--- config.mk ---
export PLATFORM = asap7
export DESIGN_NAME = irq_ctrl_flat
export DESIGN_NICKNAME = d
export VERILOG_FILES = /design/src/rtl/irq_pkg.sv /design/src/rtl/irq_ctrl_if.sv /design/src/rtl/irq_src_cell.sv /design/src/rtl/irq_ctrl.sv /design/src/flat_wrapper.sv
export SDC_FILE = /design/constraint.sdc
export NUM_CORES = 1
export LEC_CHECK = 0
export BUFFER_PORTS_ARGS = -buffer_cell BUFx2_ASAP7_75t_R
export CAP_MARGIN = 20
export CORE_ASPECT_RATIO = 1.1
export CORE_UTILIZATION = 50
export CORNER = WC
export DETAILED_ROUTE_END_ITERATION = 10
export PLACE_DENSITY = 0.76
export SLEW_MARGIN = 20
export SYNTH_ARGS = -nofsm -noshare
export SYNTH_HDL_FRONTEND = slang
export SYNTH_SLANG_ARGS = --single-unit
export TNS_END_PERCENT = 50
--- constraint.sdc ---
# times in ps, capacitances in fF
create_clock -name clk -period 680 [get_ports clk]
set_input_delay 136 -clock clk [delete_from_list [all_inputs] [get_ports clk]]
set_output_delay 136 -clock clk [all_outputs]
set_load 2 [all_outputs]
--- src/rtl/irq_pkg.sv ---
// irq_pkg: shared constants and register offsets for the interrupt controller
package irq_pkg;
    localparam int NUM_IRQ = 4;
    localparam logic [7:0] IO_HI = 8'h10;
    typedef enum logic [2:0] {
        REG_IER   = 3'd0,
        REG_IPR   = 3'd1,
        REG_IMODE = 3'd2,
        REG_ISET  = 3'd3,
        REG_ISTAT = 3'd4
    } reg_off_e;
endpackage

--- src/rtl/irq_ctrl_if.sv ---
// irq_ctrl_if: CPU IO bus as seen by the interrupt controller
interface irq_ctrl_if;
    logic [15:0] io_addr;
    logic [7:0]  io_wdata;
    logic        io_we;
    logic        io_re;
    logic [7:0]  io_rdata;
    logic        io_sel;
    modport master(output io_addr, io_wdata, io_we, io_re, input io_rdata, io_sel);
    modport slave(input io_addr, io_wdata, io_we, io_re, output io_rdata, io_sel);
endinterface

--- src/rtl/irq_src_cell.sv ---
// irq_src_cell: one interrupt source - event detect, mode, pending and overrun with set-over-clear priority
module irq_src_cell #(
    parameter logic RESET_MODE = 1'b1
) (
    input  logic clk,
    input  logic reset,
    input  logic i_event,
    input  logic i_mode_we,
    input  logic i_mode_wd,
    input  logic i_sw_set,
    input  logic i_clr,
    input  logic i_ovr_clr,
    output logic o_mode,
    output logic o_pending,
    output logic o_ovr
);
    logic r_prev, r_mode, r_pending, r_ovr;
    logic w_set;
    assign w_set     = r_mode ? (i_event & ~r_prev) : i_event;
    assign o_mode    = r_mode;
    assign o_pending = r_pending;
    assign o_ovr     = r_ovr;
    // A set (hardware or software) always beats a clear so no event is lost on an acknowledge
    always_ff @(posedge clk or negedge reset) begin
        if (!reset) begin
            r_prev    <= 1'b0;
            r_mode    <= RESET_MODE;
            r_pending <= 1'b0;
            r_ovr     <= 1'b0;
        end else begin
            r_prev    <= i_event;
            r_mode    <= i_mode_we ? i_mode_wd : r_mode;
            r_pending <= (w_set | i_sw_set) ? 1'b1 : i_clr ? 1'b0 : r_pending;
            r_ovr     <= (w_set & r_pending & ~i_clr) ? 1'b1 : i_ovr_clr ? 1'b0 : r_ovr;
        end
    end
endmodule

--- src/rtl/irq_ctrl.sv ---
// irq_ctrl: memory-mapped four-source interrupt controller in the 0x10xx IO window
module irq_ctrl
    import irq_pkg::*;
#(
    parameter logic [7:0] BASE_ADDR  = 8'h20,
    parameter logic [3:0] RESET_MASK = 4'b0000,
    parameter logic [3:0] RESET_MODE = 4'b1111
) (
    input  logic             clk,
    input  logic             reset,
    irq_ctrl_if.slave        bus,
    input  logic [3:0]       i_event_in,
    input  logic [3:0]       i_irq_clr,
    input  logic [3:0]       i_irq_vect,
    output logic [3:0]       o_irq
);
    logic [7:0] w_off;
    logic [2:0] w_reg;
    logic       w_hit, w_wr, w_rd;
    logic [3:0] w_clr, w_sw_set, w_ovr_clr, w_mode, w_pending, w_ovr;
    logic       w_mode_we;
    logic [7:0] w_rmux;
    logic [3:0] r_ier, r_last_vect, r_irq;
    logic [7:0] r_rdata;
    logic       r_sel;
    // Offset arithmetic wraps, so the window check is a single unsigned compare
    assign w_off     = bus.io_addr[7:0] - BASE_ADDR;
    assign w_reg     = w_off[2:0];
    assign w_hit     = (bus.io_addr[15:8] == IO_HI) && (w_off <= 8'd4);
    assign w_wr      = bus.io_we & w_hit;
    assign w_rd      = bus.io_re & w_hit;
    assign w_clr     = i_irq_clr | ({4{w_wr && w_reg == REG_IPR}} & bus.io_wdata[3:0]);
    assign w_sw_set  = {4{w_wr && w_reg == REG_ISET}} & bus.io_wdata[3:0];
    assign w_ovr_clr = {4{w_wr && w_reg == REG_ISTAT}} & bus.io_wdata[7:4];
    assign w_mode_we = w_wr && w_reg == REG_IMODE;
    assign w_rmux    = w_reg == REG_IER   ? {4'h0, r_ier} :
                       w_reg == REG_IPR   ? {4'h0, w_pending} :
                       w_reg == REG_IMODE ? {4'h0, w_mode} :
                       w_reg == REG_ISTAT ? {w_ovr, r_last_vect} : 8'h00;
    assign bus.io_rdata = r_rdata;
    assign bus.io_sel   = r_sel;
    assign o_irq        = r_irq;
    genvar i;
    for (i = 0; i < NUM_IRQ; i++) begin : g_src
        irq_src_cell #(.RESET_MODE(RESET_MODE[i])) u_cell (
            .clk       (clk),
            .reset     (reset),
            .i_event   (i_event_in[i]),
            .i_mode_we (w_mode_we),
            .i_mode_wd (bus.io_wdata[i]),
            .i_sw_set  (w_sw_set[i]),
            .i_clr     (w_clr[i]),
            .i_ovr_clr (w_ovr_clr[i]),
            .o_mode    (w_mode[i]),
            .o_pending (w_pending[i]),
            .o_ovr     (w_ovr[i])
        );
    end
    // Enable, vector capture, masked irq output and the registered read port
    always_ff @(posedge clk or negedge reset) begin
        if (!reset) begin
            r_ier       <= RESET_MASK;
            r_last_vect <= 4'h0;
            r_irq       <= 4'h0;
            r_rdata     <= 8'h00;
            r_sel       <= 1'b0;
        end else begin
            r_ier       <= (w_wr && w_reg == REG_IER) ? bus.io_wdata[3:0] : r_ier;
            r_last_vect <= (i_irq_vect != 4'h0) ? i_irq_vect : r_last_vect;
            r_irq       <= w_pending & r_ier;
            r_rdata     <= w_rd ? w_rmux : 8'h00;
            r_sel       <= w_rd;
        end
    end
endmodule

--- src/flat_wrapper.sv ---
// flat-port wrapper written by rule: the top's interface ports become plain ports
module irq_ctrl_flat import irq_pkg::*;
#(
    parameter logic [7:0] BASE_ADDR  = 8'h20,
    parameter logic [3:0] RESET_MASK = 4'b0000,
    parameter logic [3:0] RESET_MODE = 4'b1111
)
  (clk, reset, i_event_in, i_irq_clr, i_irq_vect, o_irq, bus_io_addr, bus_io_wdata, bus_io_we, bus_io_re, bus_io_rdata, bus_io_sel);
  irq_ctrl_if bus_i ();
  input  logic clk;
  input  logic reset;
  input  logic [3:0] i_event_in;
  input  logic [3:0] i_irq_clr;
  input  logic [3:0] i_irq_vect;
  output logic [3:0] o_irq;
  input wire logic [$bits(bus_i.io_addr)-1:0] bus_io_addr;
  input wire logic [$bits(bus_i.io_wdata)-1:0] bus_io_wdata;
  input wire logic [$bits(bus_i.io_we)-1:0] bus_io_we;
  input wire logic [$bits(bus_i.io_re)-1:0] bus_io_re;
  output wire logic [$bits(bus_i.io_rdata)-1:0] bus_io_rdata;
  output wire logic [$bits(bus_i.io_sel)-1:0] bus_io_sel;
  assign bus_i.io_addr = bus_io_addr;
  assign bus_i.io_wdata = bus_io_wdata;
  assign bus_i.io_we = bus_io_we;
  assign bus_i.io_re = bus_io_re;
  assign bus_io_rdata = bus_i.io_rdata;
  assign bus_io_sel = bus_i.io_sel;
  irq_ctrl #(.BASE_ADDR(BASE_ADDR), .RESET_MASK(RESET_MASK), .RESET_MODE(RESET_MODE)) u_core (.clk(clk), .reset(reset), .bus(bus_i), .i_event_in(i_event_in), .i_irq_clr(i_irq_clr), .i_irq_vect(i_irq_vect), .o_irq(o_irq));
endmodule
==> Word-level counts from Yosys, hierarchy flattened <==
Cells that the tools add are included.
Widths: inputs -> output; s select.
{ "totals": {"register_bits": 37, "out_inout_bits": 13, "inputBits": 40} }
{ "op_classes": {"n_reduce_logical": 16, "bitwise_logic": 31, "eq_ne": 5, "n_mux": 25, "n_lt_le_gt_ge": 1, "add_sub_neg": 1} }
{ "op_table": {"columns": ["cell", "n"], "rows": [
  ["$mux 8", 5],
  ["$mux 1", 20],
  ["$and 4x4->4", 4],
  ["$reduce_bool 2->1", 8],
  ["$and 1x1->1", 14],
  ["$eq 8x5->1 const B", 1],
  ["$le 8x3->1 const B", 1],
  ["$not 1->1", 8],
  ["$sub 8x6->8 const B", 1],
  ["$eq 3x2->1 const B", 2],
  ["$logic_and 1x1->1", 6],
  ["$or 1x1->1", 4],
  ["$or 4x4->4", 1],
  ["$reduce_bool 4->1", 1],
  ["$eq 3x1->1 const B", 1],
  ["$eq 3x3->1 const B", 1],
  ["$logic_not 3->1", 1]
]} }

==> Depth between registers and ports, before layout <==
Gate-level depths: netlist of the first run.
{ "logic_depth": {"word_depth": 10, "mapped_depth": 5, "depth_no_buf": 4} }

==> Cells and area by module <==
Synthesis of the first run repeated with hierarchy kept, for this count alone.
{ "unflattened": {"hier_cells": 199, "area_unflattened_um2": 28.635} }
{ "by_module_without_submodules": {"columns": ["module", "n_inst", "seq_area_each_um2", "cells_each", "area_each_um2"], "rows": [
  ["irq_ctrl", 1, 7.961, 139, 18.079],
  ["irq_src_cell", 4, 1.516, 15, 2.639]
]} }

==> Worst setup path after synthesis of the first run <==
OpenSTA, ideal clock, no wires.
{ "synth_timing": {"path_kind": "input to register", "start": "input port bus_io_addr[15]", "end": "register u_core.r_ier[0]", "required_ps": 642.2, "cell_stages": 5, "setup_ps": 37.8, "arrival_ps": 402.3, "path_slack_ps": 239.9, "cell_sequence": "OR4x1 OR5x1 BUFx6f OR4x1 AOI21x1"} }
{ "synth_via": {"elab_chain_cells": 4} }
{ "synth_lines": {"columns": ["element", "line", "rtl"], "rows": [
  ["start, declared", "flat_wrapper.sv:16", "input wire logic [$bits(bus_i.io_addr)-1:0] bus_io_addr;"],
  ["$eq 8x5->1", "irq_ctrl.sv:29", "assign w_hit = (bus.io_addr[15:8] == IO_HI) && (w_off <= 8'd4);"],
  ["$logic_and 1x1->1", "irq_ctrl.sv:29", null],
  ["$and 1x1->1", "irq_ctrl.sv:30", "assign w_wr = bus.io_we & w_hit;"],
  ["$logic_and 1x1->1", "irq_ctrl.sv:68", "r_ier <= (w_wr && w_reg == REG_IER) ? bus.io_wdata[3:0] : r_ier;"],
  ["end signal, assigned", "irq_ctrl.sv:68", null],
  ["end, declared", "irq_ctrl.sv:23", "logic [3:0] r_ier, r_last_vect, r_irq;"]
]} }
No other way between the ends.
A chain may end at the register's enable or synchronous reset.

==> Worst setup path after layout of the first run <==
{ "layout_timing": {"start": "input port bus_io_addr[15]", "end": "register u_core.r_ier[2]"} }
The elaborated chain is that of the path after synthesis.

==> results.py, run 1 <==
metrics = {
    "run_status": {
        "status": "finished clean",
    },
    "floorplanning": {
        "start_util": 0.520,
        "dieArea_sq_um": 89.5,
        "core_area_sq_um": 53.5,
        "dieHeight_um": 9.82,
        "die_w_um": 9.11,
        "ios": 53,
        "rows": 28,
    },
    "logic_synthesis": {
        "post-synth-top-area-cell": "DFFASRHQNx1",
        "avgSynthCellArea_sq_um": 0.150,
        "synthCells": 185,
        "yosys_warnings": 1,
        "synthSimpleGateAreaFrac": 0.224,
        "synth_comb_area_leader": "simple AND/OR/NAND/NOR gates",
        "yosys-top-cells-area": "DFFASRHQNx1 50%, INVx1 5.7%, NOR2x1 5.7%",
        "yosysTopAreaCellShare": 0.504,
        "ys_seq_area_frac": 0.504,
        "synth_area_sq_um": 27.8,
        "synth_cell_types": 23,
        "synth_compound_area_frac": 0.195,
        "synth_xor_area_frac": 0,
        "synth-seq-cells": 37,
        "synth_fa_ha_area_frac": 0,
    },
    "sta": {
        "period_share": 0.613,
        "min_period_ps": 417,
        "worst_slack_ps": 263,
        "setup_viol": 0,
        "max-slew-margin-rel": 0.437,
        "worst_pin_slew_ps": 180,
        "rsz0062_at_grt": "false",
        "hold_violations": 0,
        "fmax_mhz": 2400,
        "skew_ps": 6.45,
        "setup_tns_ps": 0,
        "final-max-slew-violation-count": 0,
    },
    "global_route": {
        "grt_max_degree": 27,
        "grt_overflow": 0,
        "grt_first_pass_wirelength_um": 845,
        "track_usage": 0.0761,
        "first_global_vias": 1935,
    },
    "setup_path": {
        "cp.arrival_ps": 461,
        "worstSetupPathType": "in2reg",
        "worstSetupStartpointType": "input pin",
        "cp_max_fo": 9,
        "worstPathRequired_ps": 724,
        "end_kind": "register",
        "reg2reg_slack_ps": 405,
    },
    "layout": {
        "final_cell_mix": "58 x BUFx2, 37 x DFFASRHQNx1, 37 x TIEHIx1",
        "utilization": 0.653,
        "design_area_sq_um": 34.9,
        "seq_area_sq_um": 14.0,
        "fin_nets": 315,
        "syn2layout_area_growth_pct": 25.6,
        "mostFrequentLayoutCell": "BUFx2",
        "drive_above_1_share": 0.310,
        "fillerInstances": 314,
        "multiInputGateArea_sq_um": 11.7,
        "diodes": 0,
    },
    "routing": {
        "drc": 0,
        "wirelength_um": 522,
        "drt-initial-drc-count": 24,
        "wl_per_cell_um": 1.58,
        "firstDrtPassIters": 3,
        "antenna_left": 0,
        "via_per_inst": 6.15,
        "vias": 2028,
    },
    "placed_design": {
        "hpwlAfterDp_um": 433,
        "place_area_sq_um": 34.4,
        "pre_cts_slack_ps": 185,
        "io_buffers": 52,
        "globalplace.congestion": 0.541,
    },
    "cts": {
        "clock_sinks": 37,
        "post_cts.repair.setup_buffers": 0,
        "cts_max_level": 2,
        "clk_latency_ps": 75,
        "clock_path_buffers": 2,
        "cts_buffers": 5,
        "cts_resized": 0,
        "cts_hold_buf": 0,
        "clockRootBuffer": "BUFx2",
        "clk_pin_slew_worst_paths_ps": 47,
        "cts_tree": "built",
    },
    "power": {
        "power_frac_comb": 0.187,
        "finalPower_w": 0.0000830,
        "pwr_density_cell_mw_per_mm2": 2380,
        "p_sw_w": 0.0000246,
        "irDropWorstVdd_v": 0.000712,
        "sw_frac_of_total": 0.296,
        "p_seq_frac": 0.506,
        "p_leak_nw": 303,
        "p_int_w": 0.0000581,
        "pwr-share-clk": 0.307,
    },
    "flow_run": {
        "cap_violations": 0,
    },
    "min_path": {
        "worstHoldPathType": "in2reg",
    },
}
-- synth_stat cells --
cell type	instances
INVx1	36
BUFx6f	1
OR2x2	4
OA22x2	4
OA31x2	4
NOR2x1	18
OR4x1	11
AND5x1	6
OA21x2	8
BUFx2	5
OR5x1	4
TIEHIx1	1
AOI211x1	4
AOI21x1	8
NAND2x1	2
AO21x1	4
OAI21x1	5
OR3x1	8
AND2x2	2
AO22x2	4
AND4x1	8
DFFASRHQNx1	37
NAND3x1	1
-- area by class of cell --
type | count | area share
Sequential cell | 37 | 0.401
Multi-Input combinational cell | 105 | 0.334
Timing Repair Buffer | 53 | 0.111
Tap cell | 56 | 0.0467
Tie cell | 37 | 0.0463
Inverter | 36 | 0.0451
Clock buffer | 6 | 0.0163
-- metrics by stage --
step / hold WS, ps / std cells
after global placement: 82.0 / 324
after detailed placement: 82.4 / 324
after global routing: 48.2 / 330
final: 55.6 / 330
after CTS: 53.7 / 330
after floorplan: 78.7 / 221
-- kinds of logic after synthesis --
kind of cell           after synthesis
AOI/OAI and AO/OA                   41
buffers and inverters               42
DFF                                 37
other                                1
and+or+nand+nor                     64
-- critical path, stage by stage --
cell,delay [ps]
BUFx2,28
OR4x1,64
OR5x1,118
OR4x1,88
AOI21x1,25
-- flip-flops by register name, indices dropped and copies added, names as in the netlist --
register and cells:
u_core.g_src.u_cell.o_pending 4, u_core.g_src.u_cell.r_prev 4, u_core.o_irq 4, u_core.g_src.u_cell.o_mode 4, u_core.bus.io_sel 1, u_core.r_last_vect 4, u_core.bus.io_rdata 8, u_core.g_src.u_cell.o_ovr 4
u_core.r_ier 4
-- power by group through the flow --
stage               sequential (W)  clock (W)  combinational [W]
finish                   0.0000420  0.0000255          0.0000156
CTS                      0.0000420  0.0000259          0.0000155
detailed placement       0.0000432          0          0.0000155
global route             0.0000421  0.0000275          0.0000165
global placement         0.0000432          0          0.0000155
floorplan                0.0000430          0         0.00000923
-- worst paths after layout --
check / startpoint / end / cells past startpoint
worst max-delay path: bus_io_addr[15] / u_core.r_ier[2] / 5
worst min register to register: u_core.g_src[1].u_cell.o_ovr / u_core.bus.io_rdata[5] / 1
max in group asynchronous: reset / u_core.g_src[3].u_cell.o_ovr / 2
worst max register to register: u_core.r_last_vect[3] / u_core.bus.io_rdata[3] / 4
min in group asynchronous: reset / u_core.bus.io_rdata[4] / 1
worst min-delay path: i_event_in[1] / u_core.g_src[1].u_cell.r_prev / 1
-- metal layers --
layer,part of all wire,up-vias,GRT usage,wire length (um)
M7,0,-,0,0
M6,0,0,0,0
M5,0.059,0,0.0362,31
M4,0.13,29,0.0396,67
M3,0.48,135,0.147,252
M2,0.33,1078,0.153,170
M1,-,786,-,-
Power figures use the tool's default switching activity.
==> run 2, diff against run 1 <==
Settings changed: CORE_UTILIZATION 50 to 49, PLACE_DENSITY 0.76 to 0.78.
Clock period 680 ps to 335 ps, I/O delays scaled along.
==> run 2 against run 1 <==
Power up 110%. Clock-buffer cell count up 1. Sequential power up 100%. Die area up 1.6%. Clock power up 120%. First-iteration DRC count up 38%. Design area up 6.4%. Clock skew up 0.71 ps. Wire length up 1.5%. Non-clock buffer count up 26. Critical path depth up 1. Core utilization up 3.7 points.
==> results.py, run 2 (synthesis gave the netlist of run 1 again) <==
metrics = {
    "setup_path": {
        "reg2reg_slack_ps": 61,
        "crit_chain": "BUFx2 -> OR4x1 -> OR5x1 -> BUFx6f -> OR4x1 -> AO22x2",
        "cp_max_fo": 8,
        "worstPathRequired_ps": 407,
        "regToRegStartpoint": "u_core.r_last_vect[1]",
        "worstSetupStartpointType": "input pin",
        "end_kind": "register",
        "r2r_cells": 4,
        "cp.arrival_ps": 374,
        "crit_top_cell": "OR4x1",
        "rr_endpoint": "u_core.bus.io_rdata[1]",
        "slowest_delay_ps": 81,
        "worstSetupPathType": "in2reg",
        "crit_slowest_cell": "OR5x1",
    },
    "sta": {
        "timing.hold.ws_ps": 6.49,
        "period_share": 0.904,
        "worst_pin_slew_ps": 120,
        "skew_ps": 7.16,
        "min_period_ps": 303,
        "setup_viol": 0,
        "hold_violations": 0,
        "rsz0062_at_grt": "false",
        "fmax_mhz": 3300,
        "final-max-slew-violation-count": 0,
        "max-slew-margin-rel": 0.625,
    },
    "layout": {
        "utilization": 0.690,
        "mostFrequentLayoutCell": "BUFx2",
        "final_cell_mix": "77 x BUFx2, 37 x DFFASRHQNx1, 37 x TIEHIx1",
        "diodes": 0,
        "drive_above_1_share": 0.374,
        "syn2layout_area_growth_pct": 33.7,
        "fin_nets": 341,
        "largest_register_ffs": 8,
    },
    "cts": {
        "clk_latency_ps": 77,
        "clock_sinks": 37,
        "clockRootBuffer": "BUFx2",
        "clock_path_buffers": 2,
        "post_cts.repair.setup_buffers": 0,
        "cts_tree": "built",
        "cts_buffers": 5,
        "clk_pin_slew_worst_paths_ps": 50,
        "cts_max_level": 2,
    },
    "min_path": {
        "min_path_cells": 3,
        "whs_endpoint": "u_core.r_last_vect[2]",
        "min-delay-start": "i_irq_vect[2]",
        "worstHoldPathType": "in2reg",
    },
    "routing": {
        "wl_per_cell_um": 1.48,
        "antenna_left": 0,
        "firstDrtPassIters": 4,
        "via_per_inst": 5.78,
        "drc": 0,
        "wirelength_um": 530,
        "drt-initial-drc-count": 33,
        "vias": 2070,
    },
    "placed_design": {
        "globalplace.congestion": 0.544,
        "hpwlAfterDp_um": 452,
        "io_buffers": 52,
    },
    "floorplanning": {
        "dieHeight_um": 9.90,
        "core_area_sq_um": 53.9,
        "dieArea_sq_um": 90.9,
        "die_w_um": 9.18,
        "ios": 53,
        "rows": 28,
        "start_util": 0.516,
    },
    "global_route": {
        "first_global_vias": 2016,
        "grt_overflow": 0,
        "grt_max_degree": 27,
        "grt_first_pass_wirelength_um": 885,
        "track_usage": 0.0766,
    },
    "flow_run": {
        "cap_violations": 0,
    },
    "run_status": {
        "status": "finished clean",
    },
    "power": {
        "irDropWorstVdd_v": 0.00185,
        "p_leak_nw": 344,
        "pwr_density_cell_mw_per_mm2": 4720,
    },
}
==> run 2: metrics by stage <==
step	std cells	instance area, sq um	setup TNS (ps)	setup slack, ps	total power, W
after CTS	358	37.2	0	34.9	0.000176
after global placement	345	36.1	-996	-47.5	0.000121
final	358	37.2	0	32.2	0.000176
after detailed placement	345	36.1	-1028	-49.9	0.000122
after global routing	358	37.2	0	31.2	0.000182
after floorplan	221	29.4	-288	-30.1	0.000106
==> run 2: area by class of cell <==
class	instances	area, sq um
Clock buffer	7	0.612
Clock inverter	1	0.0729
Fill cell	332	16.7
Inverter	36	1.57
Multi-Input combinational cell	105	11.7
Sequential cell	37	14.0
Tap cell	56	1.63
Tie cell	37	1.62
Timing Repair Buffer	79	5.99
==> run 2: power breakdown <==
group / switching, W / internal (W)
registers: 0.00000297 / 0.0000820
logic: 0.0000178 / 0.0000170
clock network: 0.0000323 / 0.0000230
==> run 2: worst max-delay path by stage <==
| stage | start | to | slack [ps] | depth (start not counted) |
|---|---|---|---|---|
| after floorplan | bus_io_addr[15] | u_core.r_ier[0] | -30 | 5 |
| after global placement | bus_io_addr[15] | u_core.g_src[3].u_cell.o_ovr | -48 | 6 |
| after detailed placement | bus_io_addr[15] | u_core.g_src[2].u_cell.o_ovr | -50 | 6 |
| after CTS | bus_io_addr[15] | u_core.g_src[2].u_cell.o_ovr | 35 | 6 |
| after global routing | u_core.bus.io_rdata[6] | bus_io_rdata[6] | 31 | 2 |
| final | bus_io_addr[15] | u_core.g_src[2].u_cell.o_ovr | 32 | 6 |
==> run 2: layer usage <==
metal	vias to the layer above	GRT usage	wire, um
M5	2	0.0282	23
M2	1102	0.149	181
M7	-	0	0
M1	840	-	-
M6	0	0	0
M4	25	0.0366	51
M3	101	0.161	274
==> run 2: timing repair <==
action                                 4_1_cts  5_1_grt
hold buffers                                 5        0
endpoints found under the hold margin       15        0
gates resized for setup                      0        0
setup endpoints to repair                    0        0
==> run 2: worst max-delay path: cells and delay by family <==
family / cells / cell delay (ps)
buffers and inverters: 2 / 64
AOI/OAI and AO/OA: 1 / 40
and+or+nand+nor: 3 / 202
==> run 3, diff against run 2 <==
Settings changed: CELL_PAD_IN_SITES_DETAIL_PLACEMENT set to 1, CELL_PAD_IN_SITES_GLOBAL_PLACEMENT set to 1, CORE_UTILIZATION 49 to 40, CTS_BUF_LIST set to BUFx8_ASAP7_75t_R, PLACE_DENSITY 0.78 to not set, PLACE_DENSITY_LB_ADDON set to 0.1.
==> run 3 against run 2 <==
Sequential share of layout area shrank 0.18 points. First-iteration DRC count is 12% lower. Clock power increased by 30%. Sequential power grew 0.9%. Core utilization shrank 14 points. Final cell count is 0.56% higher. Global-route usage decreased by 0.34 points. Via count is essentially flat. Power up 9.7%. Non-clock buffer count shrank 4. Die area grew 18%. Combinational power fell by 1%.
==> results.py, run 3 (synthesis gave the netlist of run 1 again) <==
metrics = {
    "layout": {
        "drive_above_1_share": 0.361,
        "mostFrequentLayoutCell": "BUFx2",
        "fin_nets": 337,
        "largest_register_ffs": 8,
        "seq_area_sq_um": 14.0,
        "syn2layout_area_growth_pct": 34.3,
        "fillerInstances": 522,
        "diodes": 0,
        "final_cell_mix": "68 x BUFx2, 37 x DFFASRHQNx1, 37 x TIEHIx1",
        "multiInputGateArea_sq_um": 11.7,
    },
    "setup_path": {
        "worstPathRequired_ps": 393,
        "end_kind": "register",
        "cp.arrival_ps": 381,
        "regToRegStartpoint": "u_core.r_last_vect[2]",
        "crit_start": "bus_io_addr[15]",
        "cp_max_fo": 8,
        "worstSetupPathType": "in2reg",
        "worstSetupStartpointType": "input pin",
    },
    "global_route": {
        "grt_overflow": 0,
        "grt_max_degree": 17,
        "track_usage": 0.0733,
        "groute.layer.m2.usage": 0.128,
        "top_usage_layer": "M3",
        "first_global_vias": 2118,
        "grt.m4_usage": 0.0320,
        "grt_first_pass_wirelength_um": 964,
        "m3_usage": 0.171,
    },
    "cts": {
        "cts_tree": "built",
        "post_cts.repair.setup_buffers": 0,
        "cts_max_level": 2,
        "clock_path_buffers": 2,
        "clockRootBuffer": "BUFx8",
        "clk_latency_ps": 66,
        "cts_hold_buf": 0,
        "cts_resized": 0,
        "cts_buffers": 5,
        "clock_sinks": 37,
        "clk_pin_slew_worst_paths_ps": 21,
    },
    "sta": {
        "setup_tns_ps": 0,
        "max-slew-margin-rel": 0.614,
        "period_share": 0.963,
        "min_period_ps": 323,
        "setup_viol": 0,
        "worst_slack_ps": 12.3,
        "fmax_mhz": 3100,
        "skew_ps": 2.79,
        "rsz0062_at_grt": "false",
        "timing.hold.ws_ps": 3.59,
        "final-max-slew-violation-count": 0,
        "hold_violations": 0,
        "worst_pin_slew_ps": 123,
    },
    "floorplanning": {
        "dieArea_sq_um": 107,
        "ios": 53,
        "dieHeight_um": 10.7,
        "start_util": 0.408,
        "die_w_um": 9.95,
        "core_area_sq_um": 68.1,
        "rows": 32,
    },
    "power": {
        "pwr_density_cell_mw_per_mm2": 5150,
        "finalPower_w": 0.000193,
        "irDropWorstVdd_v": 0.00202,
        "p_leak_nw": 346,
    },
    "routing": {
        "drt-initial-drc-count": 29,
        "wl_m3_um": 325,
        "wirelength_um": 601,
        "firstDrtPassIters": 3,
        "wl_per_cell_um": 1.67,
        "wl_m2_um": 202,
        "via_per_inst": 5.75,
        "antenna_left": 0,
        "m4_length_um": 52,
        "vias": 2069,
        "drc": 0,
    },
    "placed_design": {
        "io_buffers": 52,
        "hpwlAfterDp_um": 529,
        "pre_cts_slack_ps": -55.1,
        "globalplace.congestion": 0.536,
    },
    "run_status": {
        "status": "finished clean",
    },
    "min_path": {
        "worstHoldPathType": "in2reg",
        "min-delay-start": "i_event_in[1]",
    },
    "flow_run": {
        "cap_violations": 0,
    },
}
[run 3: cell count changes in the layout (fill, tap and decap cells not counted)]
cell   delta
BUFx2     -9
INVx2     +1
BUFx8     +4
INVx3     -1
BUFx3     -1
[run 3: worst max-delay path, stage by stage]
cell and delay, ps:
BUFx2 27, OR4x1 65, OR5x1 81, BUFx6f 39, OR4x1 59, AO22x2 41
[run 3: final timing paths]
path	to	slack, ps	cells after the start
max	u_core.g_src[2].u_cell.o_ovr	12	6
max in group asynchronous	u_core.bus.io_rdata[6]	225	2
min reg2reg	u_core.r_last_vect[1]	82	1
min in group asynchronous	u_core.bus.io_rdata[7]	10	1
min	u_core.g_src[1].u_cell.r_prev	4	1
max reg2reg	u_core.bus.io_rdata[2]	70	4
[run 3: cell type report]
class,count,share of cell area
Tap cell,64,0.0499
Clock inverter,1,0.00156
Multi-Input combinational cell,105,0.312
Tie cell,37,0.0433
Clock buffer,5,0.0234
Inverter,36,0.0421
Timing Repair Buffer,75,0.152
Sequential cell,37,0.375
[run 3: routing by layer]
layer / share of wire / vias to the layer above
M1: - / 831
M2: 0.34 / 1114
M3: 0.54 / 99
M4: 0.087 / 25
M5: 0.035 / 0
M6: 0 / 0
M7: 0 / -
[run 3: power breakdown]
part	internal (W)	leakage (nW)	switching [W]	total, W
logic	0.0000165	237	0.0000178	0.0000346
registers	0.0000829	92.0	0.00000294	0.0000859
clock network	0.0000403	17.2	0.0000317	0.0000720
total	0.000140	346	0.0000525	0.000193
[run 3: through the flow]
step	instances	util	area [sq um]
final	360	0.549	37.4
after global routing	360	0.549	37.4
after CTS	360	0.549	37.4
after detailed placement	354	0.535	36.4
after global placement	354	0.535	36.4
after floorplan	221	-	29.4
